## src/rtl/rv_pkg.sv

```systemverilog
// Shared RISC-V LSU definitions: opcode/funct3 codes and the LSU state encoding.
package rv_pkg;

  localparam logic [6:0] OPC_LOAD  = 7'b0000011;
  localparam logic [6:0] OPC_STORE = 7'b0100011;

  localparam logic [2:0] F3_LOAD_LB  = 3'd0;
  localparam logic [2:0] F3_LOAD_LH  = 3'd1;
  localparam logic [2:0] F3_LOAD_LW  = 3'd2;
  localparam logic [2:0] F3_LOAD_LD  = 3'd3;
  localparam logic [2:0] F3_LOAD_LBU = 3'd4;
  localparam logic [2:0] F3_LOAD_LHU = 3'd5;
  localparam logic [2:0] F3_LOAD_LWU = 3'd6;

  localparam logic [2:0] F3_STORE_SB = 3'd0;
  localparam logic [2:0] F3_STORE_SH = 3'd1;
  localparam logic [2:0] F3_STORE_SW = 3'd2;
  localparam logic [2:0] F3_STORE_SD = 3'd3;

  typedef enum logic [1:0] {
    ST_IDLE = 2'd0,
    ST_MEM  = 2'd1,
    ST_RESP = 2'd2
  } lsu_state_e;

endpackage

```

## src/rtl/rv_lsu_align.sv

```systemverilog
// Combinational lane logic: legality/alignment check, store strobes and data
// placement, load lane extraction with sign/zero extension.
module rv_lsu_align
  import rv_pkg::*;
#(
  parameter int unsigned XLEN = 32
) (
  input  logic                      write,
  input  logic [2:0]                func3,
  input  logic [$clog2(XLEN/8)-1:0] lane,
  input  logic [XLEN-1:0]           wdata,
  input  logic [XLEN-1:0]           rdata,
  output logic                      legal_c,
  output logic [XLEN/8-1:0]         wstrb_c,
  output logic [XLEN-1:0]           wdata_c,
  output logic [XLEN-1:0]           rdata_c
);

  localparam int unsigned STRB_W  = XLEN / 8;
  localparam int unsigned LANE_W  = $clog2(STRB_W);
  localparam logic        IS_RV64 = (XLEN == 64);

  logic              f3_ok;
  logic              sbit;
  logic [LANE_W-1:0] amask;
  logic [7:0]        size_mask;
  logic [XLEN-1:0]   shifted;
  logic [XLEN-1:0]   keep;
  logic [LANE_W+2:0] bit_sh;

  assign bit_sh = {lane, 3'b000};

  // Width codes are shared by loads and stores in func3[1:0]; func3[2] marks unsigned loads.
  always_comb begin
    f3_ok = 1'b0;
    if (write) begin
      case (func3)
        F3_STORE_SB, F3_STORE_SH, F3_STORE_SW: f3_ok = 1'b1;
        F3_STORE_SD:                           f3_ok = IS_RV64;
        default:                               f3_ok = 1'b0;
      endcase
    end else begin
      case (func3)
        F3_LOAD_LB, F3_LOAD_LH, F3_LOAD_LW,
        F3_LOAD_LBU, F3_LOAD_LHU:              f3_ok = 1'b1;
        F3_LOAD_LD, F3_LOAD_LWU:               f3_ok = IS_RV64;
        default:                               f3_ok = 1'b0;
      endcase
    end
  end

  always_comb begin
    amask     = '0;
    size_mask = 8'h01;
    keep      = '1;
    shifted   = rdata >> bit_sh;
    sbit      = shifted[XLEN-1];
    case (func3[1:0])
      2'd0: begin
        amask = '0;            size_mask = 8'h01;
        keep  = XLEN'(8'hFF);  sbit      = shifted[7];
      end
      2'd1: begin
        amask = LANE_W'(1);       size_mask = 8'h03;
        keep  = XLEN'(16'hFFFF);  sbit      = shifted[15];
      end
      2'd2: begin
        amask = LANE_W'(3);            size_mask = 8'h0F;
        keep  = XLEN'(32'hFFFF_FFFF);  sbit      = shifted[31];
      end
      default: begin
        amask = LANE_W'(7);  size_mask = 8'hFF;
        keep  = '1;          sbit      = shifted[XLEN-1];
      end
    endcase
  end

  assign legal_c = f3_ok && ((lane & amask) == '0);
  assign wstrb_c = STRB_W'(size_mask) << lane;
  assign wdata_c = wdata << bit_sh;
  assign rdata_c = (shifted & keep) | ((!func3[2] && sbit) ? ~keep : '0);

endmodule

```

## src/rtl/rv_lsu.sv

```systemverilog
// Load/store unit: accepts one core request, runs a single memory access and
// returns load write-back or a misalignment/illegal-access error.
module rv_lsu
  import rv_pkg::*;
#(
  parameter int unsigned XLEN   = 32,
  parameter int unsigned ADDR_W = 32
) (
  input  logic                clk,
  input  logic                rst_n,
  input  logic                req_valid,
  output logic                req_ready,
  input  logic                req_write,
  input  logic [2:0]          req_func3,
  input  logic [ADDR_W-1:0]   req_addr,
  input  logic [XLEN-1:0]     req_wdata,
  input  logic [4:0]          req_rd,
  output logic                mem_valid,
  input  logic                mem_ready,
  output logic                mem_write,
  output logic [ADDR_W-1:0]   mem_addr,
  output logic [XLEN/8-1:0]   mem_wstrb,
  output logic [XLEN-1:0]     mem_wdata,
  input  logic [XLEN-1:0]     mem_rdata,
  output logic                wb_valid,
  output logic [4:0]          wb_rd,
  output logic [XLEN-1:0]     wb_data,
  output logic                pend_valid,
  output logic [4:0]          pend_rd,
  output logic                err_valid,
  output logic [ADDR_W-1:0]   err_addr
);

  localparam int unsigned STRB_W = XLEN / 8;
  localparam int unsigned LANE_W = $clog2(STRB_W);

  lsu_state_e        state_q, state_d;
  logic              write_q, write_d;
  logic [2:0]        func3_q, func3_d;
  logic [LANE_W-1:0] lane_q, lane_d;
  logic [4:0]        rd_q, rd_d;
  logic              mem_valid_q, mem_valid_d;
  logic              mem_write_q, mem_write_d;
  logic [ADDR_W-1:0] mem_addr_q, mem_addr_d;
  logic [STRB_W-1:0] mem_wstrb_q, mem_wstrb_d;
  logic [XLEN-1:0]   mem_wdata_q, mem_wdata_d;
  logic              wb_valid_q, wb_valid_d;
  logic [4:0]        wb_rd_q, wb_rd_d;
  logic [XLEN-1:0]   wb_data_q, wb_data_d;
  logic              pend_valid_q, pend_valid_d;
  logic [4:0]        pend_rd_q, pend_rd_d;
  logic              err_valid_q, err_valid_d;
  logic [ADDR_W-1:0] err_addr_q, err_addr_d;

  logic              idle_c, accept_c, load_rd_c;
  logic              a_write_c, legal_c;
  logic [2:0]        a_func3_c;
  logic [LANE_W-1:0] a_lane_c;
  logic [STRB_W-1:0] wstrb_c;
  logic [XLEN-1:0]   wdata_c, rdata_c;

  // Ready is held low while reset is asserted so nothing is accepted then.
  assign idle_c    = (state_q == ST_IDLE);
  assign req_ready = idle_c && rst_n;
  assign accept_c  = req_valid && req_ready;
  assign load_rd_c = !req_write && (req_rd != 5'd0);

  // Align unit sees the live request in IDLE and the latched one afterwards.
  assign a_write_c = idle_c ? req_write : write_q;
  assign a_func3_c = idle_c ? req_func3 : func3_q;
  assign a_lane_c  = idle_c ? req_addr[LANE_W-1:0] : lane_q;

  rv_lsu_align #(.XLEN(XLEN)) u_align (
    .write   (a_write_c),
    .func3   (a_func3_c),
    .lane    (a_lane_c),
    .wdata   (req_wdata),
    .rdata   (mem_rdata),
    .legal_c (legal_c),
    .wstrb_c (wstrb_c),
    .wdata_c (wdata_c),
    .rdata_c (rdata_c)
  );

  always_comb begin
    state_d      = state_q;
    write_d      = write_q;
    func3_d      = func3_q;
    lane_d       = lane_q;
    rd_d         = rd_q;
    mem_valid_d  = mem_valid_q;
    mem_write_d  = mem_write_q;
    mem_addr_d   = mem_addr_q;
    mem_wstrb_d  = mem_wstrb_q;
    mem_wdata_d  = mem_wdata_q;
    pend_valid_d = pend_valid_q;
    pend_rd_d    = pend_rd_q;
    wb_valid_d   = 1'b0;
    wb_rd_d      = '0;
    wb_data_d    = '0;
    err_valid_d  = 1'b0;
    err_addr_d   = '0;
    unique case (state_q)
      ST_IDLE: begin
        if (accept_c) begin
          write_d = req_write;
          func3_d = req_func3;
          lane_d  = req_addr[LANE_W-1:0];
          rd_d    = req_rd;
          if (legal_c) begin
            state_d      = ST_MEM;
            mem_valid_d  = 1'b1;
            mem_write_d  = req_write;
            mem_addr_d   = req_addr & ~ADDR_W'(STRB_W - 1);
            mem_wstrb_d  = req_write ? wstrb_c : '0;
            mem_wdata_d  = req_write ? wdata_c : '0;
            pend_valid_d = load_rd_c;
            pend_rd_d    = load_rd_c ? req_rd : '0;
          end else begin
            state_d     = ST_RESP;
            err_valid_d = 1'b1;
            err_addr_d  = req_addr;
          end
        end
      end
      ST_MEM: begin
        if (mem_ready) begin
          state_d     = ST_RESP;
          mem_valid_d = 1'b0;
          mem_write_d = 1'b0;
          mem_addr_d  = '0;
          mem_wstrb_d = '0;
          mem_wdata_d = '0;
          if (!write_q && (rd_q != 5'd0)) begin
            wb_valid_d = 1'b1;
            wb_rd_d    = rd_q;
            wb_data_d  = rdata_c;
          end
        end
      end
      ST_RESP: begin
        state_d      = ST_IDLE;
        pend_valid_d = 1'b0;
        pend_rd_d    = '0;
      end
      default: state_d = ST_IDLE;
    endcase
  end

  always_ff @(posedge clk or negedge rst_n) begin
    if (!rst_n) begin
      state_q      <= ST_IDLE;
      write_q      <= 1'b0;
      func3_q      <= '0;
      lane_q       <= '0;
      rd_q         <= '0;
      mem_valid_q  <= 1'b0;
      mem_write_q  <= 1'b0;
      mem_addr_q   <= '0;
      mem_wstrb_q  <= '0;
      mem_wdata_q  <= '0;
      wb_valid_q   <= 1'b0;
      wb_rd_q      <= '0;
      wb_data_q    <= '0;
      pend_valid_q <= 1'b0;
      pend_rd_q    <= '0;
      err_valid_q  <= 1'b0;
      err_addr_q   <= '0;
    end else begin
      state_q      <= state_d;
      write_q      <= write_d;
      func3_q      <= func3_d;
      lane_q       <= lane_d;
      rd_q         <= rd_d;
      mem_valid_q  <= mem_valid_d;
      mem_write_q  <= mem_write_d;
      mem_addr_q   <= mem_addr_d;
      mem_wstrb_q  <= mem_wstrb_d;
      mem_wdata_q  <= mem_wdata_d;
      wb_valid_q   <= wb_valid_d;
      wb_rd_q      <= wb_rd_d;
      wb_data_q    <= wb_data_d;
      pend_valid_q <= pend_valid_d;
      pend_rd_q    <= pend_rd_d;
      err_valid_q  <= err_valid_d;
      err_addr_q   <= err_addr_d;
    end
  end

  assign mem_valid  = mem_valid_q;
  assign mem_write  = mem_write_q;
  assign mem_addr   = mem_addr_q;
  assign mem_wstrb  = mem_wstrb_q;
  assign mem_wdata  = mem_wdata_q;
  assign wb_valid   = wb_valid_q;
  assign wb_rd      = wb_rd_q;
  assign wb_data    = wb_data_q;
  assign pend_valid = pend_valid_q;
  assign pend_rd    = pend_rd_q;
  assign err_valid  = err_valid_q;
  assign err_addr   = err_addr_q;

endmodule

```

## config.mk

```make
export PLATFORM = asap7
export DESIGN_NAME = rv_lsu
export DESIGN_NICKNAME = d
export VERILOG_FILES = /design/src/rtl/rv_pkg.sv /design/src/rtl/rv_lsu_align.sv /design/src/rtl/rv_lsu.sv
export SDC_FILE = /design/constraint.sdc
export NUM_CORES = 1
export LEC_CHECK = 0
export BUFFER_PORTS_ARGS = -buffer_cell BUFx4_ASAP7_75t_R
export CORE_UTILIZATION = 45
export CORNER = TC
export DETAILED_ROUTE_END_ITERATION = 7
export MAX_ROUTING_LAYER = M5
export PLACE_DENSITY = 0.8
export SKIP_CTS_REPAIR_TIMING = 1
export SYNTH_ARGS = -nofsm -noshare
export SYNTH_HDL_FRONTEND = slang
export SYNTH_HIERARCHICAL = 1
export SYNTH_MINIMUM_KEEP_SIZE = 0
export SYNTH_SLANG_ARGS = --single-unit
```

## constraint.sdc

```tcl
# times in ps, capacitances in fF
create_clock -name clk -period 490 [get_ports clk]
set_input_delay 0 -clock clk [delete_from_list [all_inputs] [get_ports clk]]
set_output_delay 0 -clock clk [all_outputs]
set_load 2 [all_outputs]
```

Word level (Yosys, flattened, before mapping)
Cells that the tools add are included.

word-level totals
  register bits after elaboration = 160
  logic and storage cells = 115

operators by class
  reduce and logical (&&, ||, !) cells = 23
  muxes and demuxes = 57
  shift operators = 3
  bitwise logic cells = 4
  eq/ne operators = 11

operator list
  cell                  count
  $mux W32              13
  $pmux W32 S2          3
  $and A32 B32 Y32      1
  $not A32 Y32          1
  $or A32 B32 Y32       1
  $shl A32 B5 Y32       1
  $shr A32 B5 Y32       1
  $mux W5               6
  $mux W1               17
  $mux W4               4
  $pmux W4 S3           1
  $pmux W5 S2           1
  $reduce_bool A5 Y1    2
  $mux W2               4
  $pmux W1 S2           4
  $pmux W2 S2           2
  $pmux W4 S2           1
  $eq A3 B3 Y1 const B  2
  $logic_and A1 B1 Y1   6
  $logic_not A2 Y1      3
  $reduce_or A5 Y1      1
  $eq A2 B1 Y1 const B  2
  $eq A2 B2 Y1 const B  2
  $ne A2 B1 Y1 const B  2
  13 further kinds      17

Longest topological paths before layout
Gate-level depths: netlist of run 1.

  word-level depth = 10
  depth in mapped cells = 15
  depth with buffers taken out = 10

Hierarchy
Netlist of run 1, hierarchy kept.

modules (own cells, without submodules)
  module        cells each  area an instance (µm²)  times used
  rv_lsu        784         115.488                 1
  rv_lsu_align  231         21.126                  1

Least setup slack after synthesis of run 1
Ideal clock, no wire load.

  path kind = flip-flop to flip-flop
  start point = register state_q[0]
  end point = register mem_wdata_q[1] (netlist: mem_wdata[1])
  arrival time = 462.3 ps
  library setup time = 18.5 ps
  slack = 9.2 ps
  stages on the path, launching flop included = 16
  cells stage by stage = DFFASRHQNx1 > BUFx6f > NAND2x1 > BUFx2 > NAND2x1 > OA21x2 > BUFx2 > BUFx2 > AO21x1 > AO21x1 > NAND2x1 > AND4x2 > BUFx12f > BUFx3 > AND3x1 > OR3x2

RTL lines
  element                      line                source
  start, declared              rv_lsu.sv:37        lsu_state_e state_q, state_d;
  start signal, assigned       rv_lsu.sv:170       state_q <= state_d;
  $logic_not A2 Y1             rv_lsu.sv:63        assign idle_c = (state_q == ST_IDLE);
  $mux W2                      rv_lsu.sv:71        assign a_lane_c = idle_c ? req_addr[LANE_W-1:0] : lane_q;
  via a_lane_c[0]              rv_lsu.sv:58        logic [LANE_W-1:0] a_lane_c;
  $and A2 B2 Y2                rv_lsu_align.sv:78  assign legal_c = f3_ok && ((lane & amask) == '0);
  $logic_not A2 Y1             rv_lsu_align.sv:78
  $logic_and A1 B1 Y1          rv_lsu_align.sv:78
  via legal_c                  rv_lsu.sv:56        logic a_write_c, legal_c;
  $ne A2 B1 Y1 (no line)       -
  $reduce_and A4 Y1 (no line)  -
  end signal, assigned         rv_lsu.sv:179       mem_wdata_q <= mem_wdata_d;
  end, declared                rv_lsu.sv:46        logic [XLEN-1:0] mem_wdata_q, mem_wdata_d;

The timed path passes the listed nets, and every way through them passes these cells. The select of a mux whose other input is x is not followed.
A chain may end at the register's enable or synchronous reset.

Final worst setup path of run 1
  start point = register state_q[1]
  end point = register mem_wdata_q[28] (netlist: mem_wdata[28])

The elaborated chain is that of the path after synthesis.

==> results of run 1 <==
-- final timing paths --
kind	startpoint	endpoint	slack (ps)
max in group asynchronous	rst_n	rd_q[2]	387
min reg2reg	rd_q[0]	wb_rd[0]	59
max reg2reg	state_q[1]	mem_wdata[28]	12
max	state_q[1]	mem_wdata[28]	12
min	mem_rdata[18]	wb_data[18]	3
min in group asynchronous	rst_n	err_addr[10]	6
-- metal layers --
metal / GRT usage [%] / routed length (µm) / vias up
M1: - / - / 4374
M2: 25.0 / 1280 / 6252
M3: 20.2 / 1840 / 969
M4: 4.29 / 462 / 144
M5: 2.81 / 131 / 0
M6: - / 0 / 0
M7: - / 0 / -
-- critical path, stage by stage (launching register included) --
cell and delay [ps]:
DFFASRHQNx1_ASAP7_75t_R 68, NAND2x1_ASAP7_75t_R 59, NAND2x1_ASAP7_75t_R 17, OA21x2_ASAP7_75t_R 45
OR4x1_ASAP7_75t_R 49, NAND2x1_ASAP7_75t_R 20, AND4x2_ASAP7_75t_R 58, BUFx10_ASAP7_75t_R 42
AND3x1_ASAP7_75t_R 42, OR3x2_ASAP7_75t_R 18
-- cell usage after synthesis (2+ instances only) --
cell type	count	area share (%)
BUFx2_ASAP7_75t_R	54	2.9
AO221x1_ASAP7_75t_R	32	3.4
AO21x1_ASAP7_75t_R	88	5.6
OR3x1_ASAP7_75t_R	14	0.90
NOR2x1_ASAP7_75t_R	55	3.5
BUFx3_ASAP7_75t_R	14	0.90
NAND2x1_ASAP7_75t_R	13	0.83
BUFx4f_ASAP7_75t_R	2	0.17
INVx2_ASAP7_75t_R	3	0.13
OR3x2_ASAP7_75t_R	22	1.6
BUFx6f_ASAP7_75t_R	7	0.75
AND3x1_ASAP7_75t_R	104	6.7
BUFx12f_ASAP7_75t_R	7	1.3
INVx1_ASAP7_75t_R	189	6.1
AND2x2_ASAP7_75t_R	84	5.4
AO21x2_ASAP7_75t_R	10	0.75
AND5x1_ASAP7_75t_R	7	0.60
NOR2x2_ASAP7_75t_R	29	3.1
AOI211x1_ASAP7_75t_R	36	4.6
OR4x1_ASAP7_75t_R	2	0.15
OR5x1_ASAP7_75t_R	2	0.17
OA21x2_ASAP7_75t_R	54	4.0
AO22x1_ASAP7_75t_R	15	1.4
OR2x2_ASAP7_75t_R	2	0.13
AND4x1_ASAP7_75t_R	3	0.22
DFFASRHQNx1_ASAP7_75t_R	158	44
-- flip-flops by register name, indices dropped and copies added (netlist names) --
register	flops
rd_q	5
wb_rd	5
mem_addr	30
pend_rd	5
func3_q	3
mem_write	1
mem_wstrb	4
lane_q	2
write_q	1
wb_data	32
mem_valid	1
wb_valid	1
state_q	2
err_addr	32
pend_valid	1
mem_wdata	32
err_valid	1
-- power breakdown --
group | internal, mW | total [mW] | switching [mW]
clock network | 0.163 | 0.337 | 0.174
logic | 0.707 | 1.40 | 0.693
registers | 0.510 | 0.600 | 0.0901
-- layout make-up --
| class | instances | area (µm²) | area share [%] |
|---|---|---|---|
| Clock buffer | 18 | 3.44 | 1.80 |
| Clock inverter | 14 | 2.74 | 1.44 |
| Inverter | 193 | 8.51 | 4.46 |
| Multi-Input combinational cell | 578 | 59.9 | 31.4 |
| Sequential cell | 158 | 59.9 | 31.4 |
| Tap cell | 128 | 3.73 | 1.95 |
| Tie cell | 160 | 7.00 | 3.66 |
| Timing Repair Buffer | 519 | 45.8 | 24.0 |
-- cells by family after synthesis --
logic type | Yosys count
AO/OA/AOI/OAI | 237
AND/OR/NAND/NOR | 340
other | 2
buffers and inverters | 277
XOR/XNOR | 1
flip-flops | 158
==> impl_metrics.tcl, run 1 <==
set metrics [dict create \
    cts.path.max_buffers 2 \
    finalSetupTns_ps 0 \
    synth.ff_latch_count 158 \
    gpl.final_weighted_congestion 0.604 \
    ys_seq_area_share_pct 43.8 \
    first_global_vias 9685 \
    synthAdderAreaFrac_pct 0 \
    area.growth.synth_to_final_pct 39.8 \
    rows 64 \
    hold_viol_final 0 \
    holdCritPathClass "primary input to flop" \
    cts_tree "built" \
    reported_leakage_power_nw 146 \
    final_critical_path_setup_slack_ps 11.9 \
    clock-root-buffer "BUFx4_ASAP7_75t_R" \
    layout_worst_path_cycle_share_pct 97.6 \
    worst-endpoint-required_ps 557 \
    grt_start_max_net_pins 81 \
    routed_via_density 6.64 \
    cp.arrival_ps 545 \
    critPathMaxFanout 66 \
    end_kind "flop" \
    number_of_detailed_routing_iterations_run_before_antenna_repair 4 \
    final_critical_path_required_period_ps 478 \
    synth_compound_area_share_pct 20.1 \
    main_combinational_cell_family_by_area_after_synthesis "simple AND/OR/NAND/NOR gates" \
    drv.max_cap_violation_count 0 \
    p_total_mw 2.34 \
    r2r.worst_path.cells 9 \
    grt_util_all_layers_pct 13.8 \
    floorplan.initialDensity_pct 45.5 \
    numCtsBuffers 17 \
    drive_gt1_share_pct 46.5 \
    tritoncts_num_sinks 158 \
    post-place-ws_ps 14.5 \
    dieWidth_um 19.4 \
    skew_ps 5.83 \
    vdd.ir_drop.worst_uv 3830 \
    cts_htree_levels 4 \
    die_area_um2 377 \
    asyncSetResetFlopFracSynth_pct 100 \
    layout.cells.most_common_list "255 x BUFx4_ASAP7_75t_R, 250 x BUFx2_ASAP7_75t_R, 189 x INVx1_ASAP7_75t_R" \
    global_route.overflow_total 0 \
    n_antenna_cell 0 \
    final_cells 1768 \
    remaining_drc_errors 0 \
    initialDrtViolationCount 312 \
    layout.core_utilization_pct 63.6 \
    synthFlopType "DFFASRHQNx1_ASAP7_75t_R" \
    post-route-cell-area_um2 191 \
    detailedPlacementHpwl_mm 2.37 \
    ant_nets 0 \
    status "finished, final reports clean" \
    place_area_um2 167 \
    mapped_cell_area_um2 137 \
    clkSlewWorstSetupHoldPaths_ps 18 \
    dr_total_vias 11739 \
    syn-instance-count 1015 \
    worstMarginPinSlew_ps 279 \
    fp.dieH_um 19.4 \
    syn_area_per_cell_um2 0.135 \
    floorplan.core_area_um2 300 \
    synth-simple-area-share_pct 23.6 \
    powerDensity_mw_per_mm2 12200 \
    wire_length_of_the_first_global_routing_pass_mm 5.18 \
    worst_setup_path_start_kind "flop" \
    detail_route.wl_per_cell_um 2.10 \
    worst_hold_path.num_cells 6 \
    final_common_cell "BUFx4_ASAP7_75t_R" \
    routed_wl_mm 3.72 \
    worst_skew_pair.late_latency_ps 86 \
    worst_hold_slack_ps 2.65 \
    yosys.area_share.xor_xnor_pct 0.117 \
    io-pin-count 257 \
    clock.fmax_mhz 2090 \
    final_setup_violation_count 0 \
    io_buffers 254 \
    net_count_of_the_finished_layout 1736 \
    filler_cell_count 1440 \
    dpl.cell_count 1487 \
    crit_type "flop to flop" \
    slew_headroom_pct 12.8 \
    rsz_0062_raised_after_global_routing "false" \
    timing_max_transition_violations_final 0 \
    yosysWarnings 33 \
    synth_cell_type_count 35 \
]
No activity file was read; power rests on OpenSTA's default activity.
==> inputs of run 2 (changes only) <==
--- a/config.mk
+++ b/config.mk
@@ -10,10 +10,8 @@
 export CORNER = TC
 export DETAILED_ROUTE_END_ITERATION = 7
 export MAX_ROUTING_LAYER = M5
-export PLACE_DENSITY = 0.8
+export PLACE_DENSITY = 0.82
 export SKIP_CTS_REPAIR_TIMING = 1
 export SYNTH_ARGS = -nofsm -noshare
 export SYNTH_HDL_FRONTEND = slang
-export SYNTH_HIERARCHICAL = 1
-export SYNTH_MINIMUM_KEEP_SIZE = 0
 export SYNTH_SLANG_ARGS = --single-unit
==> run 2 against run 1 <==
  * The flow now finishes with violations (hold timing)
  * Die area down 17%
  * Critical path depth shrank 1
  * Clock-buffer cell count increased by 5
  * Synthesized area is 19% lower
  * Non-clock buffer count grew 10
==> impl_metrics.tcl, run 2 <==
set metrics [dict create \
    cts.path.max_buffers 2 \
    drive_gt1_share_pct 47.4 \
    grt_util_all_layers_pct 13.9 \
    syn_area_per_cell_um2 0.146 \
    ant_nets 0 \
    worst-path-buf-inv 2 \
    pwr-share-clk_pct 20.3 \
    filler_cell_count 1170 \
    post-route-cell-area_um2 168 \
    critical-path-top-delay-family "compound AO/OA/AOI/OAI gates" \
    first_global_vias 8161 \
    hold_viol_final 52 \
    synth_commonest_cells "158 x DFFASRHQNx1_ASAP7_75t_R, 156 x INVx1_ASAP7_75t_R, 86 x AO21x1_ASAP7_75t_R, 68 x AND3x1_ASAP7_75t_R, 64 x AO32x1_ASAP7_75t_R" \
    net_count_of_the_finished_layout 1518 \
    rows 57 \
    worst_skew_pair.late_latency_ps 84 \
    cts_tree "built" \
    violated_checks "hold timing" \
    most_common_cell_in_the_netlist "DFFASRHQNx1_ASAP7_75t_R" \
    layout.core_utilization_pct 70.0 \
    switching_share_pct 38.1 \
    routed_via_density 6.57 \
    layout.cells.most_common_list "257 x BUFx2_ASAP7_75t_R, 255 x BUFx4_ASAP7_75t_R, 158 x DFFASRHQNx1_ASAP7_75t_R, 158 x TIEHIx1_ASAP7_75t_R, 156 x INVx1_ASAP7_75t_R" \
    clkSlewWorstSetupHoldPaths_ps 16 \
    holdCritPathClass "primary input to flop" \
    synth_compound_area_share_pct 20.7 \
    vdd.ir_drop.worst_uv 5160 \
    synth-simple-area-share_pct 14.7 \
    synth.ff_latch_count 158 \
    number_of_detailed_routing_iterations_run_before_antenna_repair 4 \
    clock-root-buffer "BUFx4_ASAP7_75t_R" \
    remaining_drc_errors 0 \
    timing.critical_path.slowest_stage_cell "DFFASRHQNx1_ASAP7_75t_R" \
    tritoncts_num_sinks 158 \
    drv.max_cap_violation_count 0 \
    clock.fmax_mhz 2260 \
    final_setup_violation_count 0 \
    floorplan.initialDensity_pct 45.9 \
    rsz_0062_raised_after_global_routing "false" \
    floorplan.core_area_um2 240 \
    global_route.overflow_total 0 \
    main_combinational_cell_family_by_area_after_synthesis "compound AO/OA/AOI/OAI gates" \
    place_area_um2 144 \
    pwr-share-comb_pct 52.3 \
    routed_wl_mm 3.19 \
    gpl.final_weighted_congestion 0.666 \
    worst_setup_path_start_kind "flop" \
    synthAdderAreaFrac_pct 0 \
    synth_cell_type_count 36 \
    powerDensity_mw_per_mm2 10300 \
    cp.arrival_ps 508 \
    yosysWarnings 1 \
    worst-endpoint-required_ps 555 \
    io_buffers 254 \
    finalSetupTns_ps 0 \
    m2_wirelength_um 946 \
    final_critical_path_required_period_ps 443 \
    synthFlopType "DFFASRHQNx1_ASAP7_75t_R" \
    yosys.area_share.xor_xnor_pct 0 \
    worstMarginPinSlew_ps 203 \
    io-pin-count 257 \
    yosysTopAreaCellShare_pct 54.3 \
    final_common_cell "BUFx2_ASAP7_75t_R" \
    layout_worst_path_cycle_share_pct 90.4 \
    ys_seq_area_share_pct 54.3 \
    reported_leakage_power_nw 140 \
    detail_route.wl_per_cell_um 2.08 \
    slew_headroom_pct 36.6 \
    wire_length_of_the_first_global_routing_pass_mm 4.20 \
    status "complete, but fails checks" \
    setup.worst_path.start "state_q[0]" \
    m4RoutedLength_um 376 \
    crit_type "flop to flop" \
    worst_path_largest_cell_delay_ps 93 \
    wl_m3_mm 1.64 \
    netSwitchingPower_mw 0.663 \
    internal-power_mw 1.08 \
    dr_total_vias 10094 \
    yosys-top-cells-area "DFFASRHQNx1_ASAP7_75t_R 54%, AO21x1_ASAP7_75t_R 6.8%, AO32x1_ASAP7_75t_R 6.8%, INVx1_ASAP7_75t_R 6.2%, AND3x1_ASAP7_75t_R 5.4%" \
    mapped_cell_area_um2 110 \
    fp.dieH_um 17.7 \
    timing_max_transition_violations_final 0 \
    numCtsBuffers 17 \
    skew_ps 5.80 \
    asyncSetResetFlopFracSynth_pct 100 \
    detailedPlacementHpwl_mm 2.10 \
    die_area_um2 312 \
    cts_htree_levels 4 \
    area.growth.synth_to_final_pct 52.4 \
    n_antenna_cell 0 \
    end_kind "flop" \
    worst_hold_slack_ps -35.5 \
    dieWidth_um 17.7 \
    worstReg2RegStart "state_q[0]" \
    holdCritStartpoint "req_wdata[14]" \
    initialDrtViolationCount 322 \
    yosysTopAreaCell "DFFASRHQNx1_ASAP7_75t_R" \
    crit_chain "AO21x1, AND2x2, OA31x2, OA21x2, BUFx3, AND5x1, AO22x2, BUFx2" \
    power.sequential.fraction_pct 27.4 \
    critPathMaxFanout 35 \
    grt_start_max_net_pins 64 \
    syn-instance-count 756 \
]
[run 2: changes by cell type after synthesis, sizes merged, moves of 21 or more]
cell and change:
OR2 +21, BUF -31, AO32 +64, AND3 -35, OR3 -31, AOI211 -36
NOR2 -66, INV -37, AO221 -30, AND2 -43, OA21 -45
[run 2: metal layers]
| metal | GRT usage (%) | part of all wire [%] | up-vias |
|---|---|---|---|
| M6 | - | 0 | 0 |
| M2 | 22.9 | 30 | 5263 |
| M1 | - | - | 3691 |
| M5 | 5.27 | 7.1 | 0 |
| M7 | - | 0 | - |
| M4 | 3.18 | 12 | 242 |
| M3 | 21.5 | 51 | 898 |
[run 2: metrics by stage]
stage	hold WS, ps	std cells	total power, mW	worst slack, ps
after detailed placement	21.2	1247	1.32	69.8
after global placement	21.2	1247	1.31	75.1
final	-35.5	1536	1.74	46.8
after CTS	-70.6	1279	1.67	66.4
after global routing	-40.2	1536	1.79	35.2
after floorplan	-21.2	914	1.09	155
[run 2: final timing paths]
check                                     end  slack [ps]  cells past startpoint
min in group asynchronous        mem_addr[28]          12                      5
worst max register to register   mem_wdata[6]          47                      8
worst max-delay path             mem_wdata[6]          47                      8
max in group asynchronous        mem_wstrb[3]         408                      5
worst min register to register       wb_rd[2]          61                      1
worst min-delay path            mem_wdata[22]         -36                      3
[run 2: power by group through the flow]
stage | clock [mW] | combinational (mW) | sequential (mW)
3_3_place_gp | 0 | 0.832 | 0.480
2_1_floorplan | 0 | 0.614 | 0.473
6_report | 0.353 | 0.909 | 0.476
3_5_place_dp | 0 | 0.838 | 0.482
4_1_cts | 0.353 | 0.840 | 0.475
5_1_grt | 0.365 | 0.943 | 0.482
[run 2: kinds of logic after synthesis]
logic type	Yosys count
other cells	2
flops	158
buf+inv	209
compound gates	209
simple gates	178
[run 2: area by class of cell]
cell class	instances	area, µm²	share of cell area [%]
Sequential cell	158	59.9	35.6
Clock buffer	23	4.51	2.68
Inverter	156	6.82	4.06
Timing Repair Buffer	529	46.3	27.6
Multi-Input combinational cell	387	39.0	23.2
Clock inverter	9	1.27	0.754
Tap cell	114	3.32	1.98
Tie cell	160	7.00	4.16
[run 2: worst min-delay path: stages]
cell	delay, ps
BUFx4_ASAP7_75t_R	23
AO32x1_ASAP7_75t_R	20
AO22x2_ASAP7_75t_R	19
==> inputs of run 3 (changes only) <==
--- a/config.mk
+++ b/config.mk
@@ -6,11 +6,14 @@
 export NUM_CORES = 1
 export LEC_CHECK = 0
 export BUFFER_PORTS_ARGS = -buffer_cell BUFx4_ASAP7_75t_R
-export CORE_UTILIZATION = 45
+export CELL_PAD_IN_SITES_DETAIL_PLACEMENT = 1
+export CELL_PAD_IN_SITES_GLOBAL_PLACEMENT = 2
+export CORE_UTILIZATION = 31
 export CORNER = TC
 export DETAILED_ROUTE_END_ITERATION = 7
 export MAX_ROUTING_LAYER = M5
-export PLACE_DENSITY = 0.82
+export PLACE_DENSITY = 0.87
+export RECOVER_POWER = 25
 export SKIP_CTS_REPAIR_TIMING = 1
 export SYNTH_ARGS = -nofsm -noshare
 export SYNTH_HDL_FRONTEND = slang
==> constraint.sdc (replaced) <==
# times in ps, capacitances in fF
create_clock -name clk -period 490 [get_ports clk]
set_input_delay 0 -clock clk [delete_from_list [all_inputs] [get_ports clk]]
set_output_delay 0 -clock clk [all_outputs]
set_load 0.5 [all_outputs]
==> run 3 against run 2 <==
  * The flow finishes with violations (hold timing, capacitance limit, slew limit)
  * Die area up 40%
  * Clock power decreased by 3%
  * Maximum frequency shrank 5.5%
  * Worst hold slack worse by 2.1 ps
  * Clock-buffer cell count shrank 5
  * Cell count is 1.6% higher
  * Global-route usage shrank 2.6 points
  * Critical endpoint is now mem_wdata[18]
  * Highest routed layer unchanged
==> impl_metrics.tcl, run 3 (synthesis gave the netlist of run 2 again) <==
set metrics [dict create \
    routed_wl_mm 3.67 \
    filler_cell_count 2422 \
    cts_htree_levels 4 \
    regToRegEndpoint "mem_wdata[18]" \
    seq_area_um2 59.9 \
    critPathMaxFanout 32 \
    setup.worst_path.start "state_q[0]" \
    final_common_cell "BUFx2_ASAP7_75t_R" \
    tritoncts_num_sinks 158 \
    cts_tree "built" \
    number_of_detailed_routing_iterations_run_before_antenna_repair 4 \
    timing_max_transition_violations_final 104 \
    layout.cells.most_common_list "262 x BUFx2_ASAP7_75t_R, 255 x BUFx4_ASAP7_75t_R, 158 x DFFASRHQNx1_ASAP7_75t_R, 158 x TIEHIx1_ASAP7_75t_R, 156 x INVx1_ASAP7_75t_R" \
    remaining_drc_errors 0 \
    io_buffers 254 \
    ff2ff_setup_slack_ps 21 \
    wire_length_of_the_first_global_routing_pass_mm 4.67 \
    p_total_mw 1.68 \
    status "complete, but fails checks" \
    ant_nets 0 \
    vdd.ir_drop.worst_uv 2960 \
    final_setup_violation_count 0 \
    multi_input_area_um2 39.0 \
    global_route.overflow_total 0 \
    end_kind "flop" \
    m4RoutedLength_um 278 \
    worstReg2RegStart "state_q[0]" \
    wl_m3_mm 1.93 \
    worst_hold_slack_ps -37.6 \
    fp.dieH_um 20.9 \
    area.growth.synth_to_final_pct 52.8 \
    net_count_of_the_finished_layout 1518 \
    clock.fmax_mhz 2130 \
    crit_type "flop to flop" \
    post-place-ws_ps 48.4 \
    numCtsBuffers 17 \
    grt_start_max_net_pins 104 \
    worst_setup_path_start_kind "flop" \
    cts.path.max_buffers 2 \
    finalSetupTns_ps 0 \
    floorplan.initialDensity_pct 31.5 \
    gpl.final_weighted_congestion 0.635 \
    worst-endpoint-required_ps 556 \
    routed_via_density 6.43 \
    rsz_0062_raised_after_global_routing "false" \
    holdCritStartpoint "req_wdata[11]" \
    die_area_um2 435 \
    final_critical_path_setup_slack_ps 21.0 \
    dieWidth_um 20.9 \
    dr_total_vias 10025 \
    holdCritPathClass "primary input to flop" \
    drive_gt1_share_pct 47.4 \
    floorplan.core_area_um2 350 \
    io-pin-count 257 \
    worst_hold_path.num_cells 3 \
    initialDrtViolationCount 279 \
    detail_route.wl_per_cell_um 2.35 \
    slew_headroom_pct -51.5 \
    powerDensity_mw_per_mm2 9950 \
    clkSlewWorstSetupHoldPaths_ps 18 \
    hold_viol_final 57 \
    r2r.worst_path.cells 9 \
    violated_checks "hold timing, capacitance limit, slew limit" \
    skew_ps 6.43 \
    rows 69 \
    reported_leakage_power_nw 139 \
    drv.max_cap_violation_count 1 \
    cp.arrival_ps 535 \
    worst_skew_pair.late_latency_ps 86 \
    grt_util_all_layers_pct 11.3 \
    m2_wirelength_mm 1.26 \
    worstMarginPinSlew_ps 485 \
    clock-root-buffer "BUFx4_ASAP7_75t_R" \
    n_antenna_cell 0 \
    final_critical_path_required_period_ps 469 \
    layout_worst_path_cycle_share_pct 95.7 \
    detailedPlacementHpwl_mm 2.36 \
    worst_hold_path.endpoint "mem_wdata[19]" \
    first_global_vias 8324 \
]
-- run 3: how the worst max path moves through the flow --
stage,endpoint,slack [ps],cells after the start
3_3_place_gp,wb_data[30],54,7
3_5_place_dp,wb_data[24],48,7
6_report,mem_wdata[18],21,9
2_1_floorplan,mem_wdata[16],155,9
4_1_cts,wb_data[24],41,7
5_1_grt,wb_data[24],4,8
-- run 3: critical path: stages (launching register included) --
cell and delay (ps):
DFFASRHQNx1_ASAP7_75t_R 118, AO21x1_ASAP7_75t_R 42, BUFx3_ASAP7_75t_R 38, NAND2x1_ASAP7_75t_R 34, BUFx3_ASAP7_75t_R 52, AND2x2_ASAP7_75t_R 53, AO32x1_ASAP7_75t_R 36, BUFx2_ASAP7_75t_R 19
AO22x2_ASAP7_75t_R 20, BUFx2_ASAP7_75t_R 18
-- run 3: area by class of cell --
| cell class | count | area share (%) |
|---|---|---|
| flip-flops and latches | 158 | 35.5 |
| repair buffers | 529 | 27.4 |
| multi-input cells | 387 | 23.1 |
| tie cells | 160 | 4.15 |
| inverters | 156 | 4.05 |
| well taps | 138 | 2.39 |
| clock buffers | 18 | 2.12 |
| clock inverters | 14 | 1.26 |
-- run 3: report_power, final --
group	total (mW)	switching, mW	internal (mW)
Clock	0.342	0.173	0.169
Combinational	0.854	0.408	0.446
Sequential	0.481	0.0546	0.426
-- run 3: through the flow --
stage	utilization, %	instances	cell area, µm²
finish	48.2	1560	169
global route	48.2	1560	169
CTS	42.7	1299	150
detailed placement	41.1	1267	144
global placement	41.1	1267	144
floorplan	-	914	117
-- run 3: routing by layer --
layer | part of all wire [%] | track usage [%] | up-vias
M3 | 53 | 17.7 | 634
M7 | 0 | - | -
M6 | 0 | - | 0
M2 | 34 | 18.5 | 5505
M1 | - | - | 3691
M5 | 5.4 | 3.70 | 0
M4 | 7.6 | 2.64 | 195
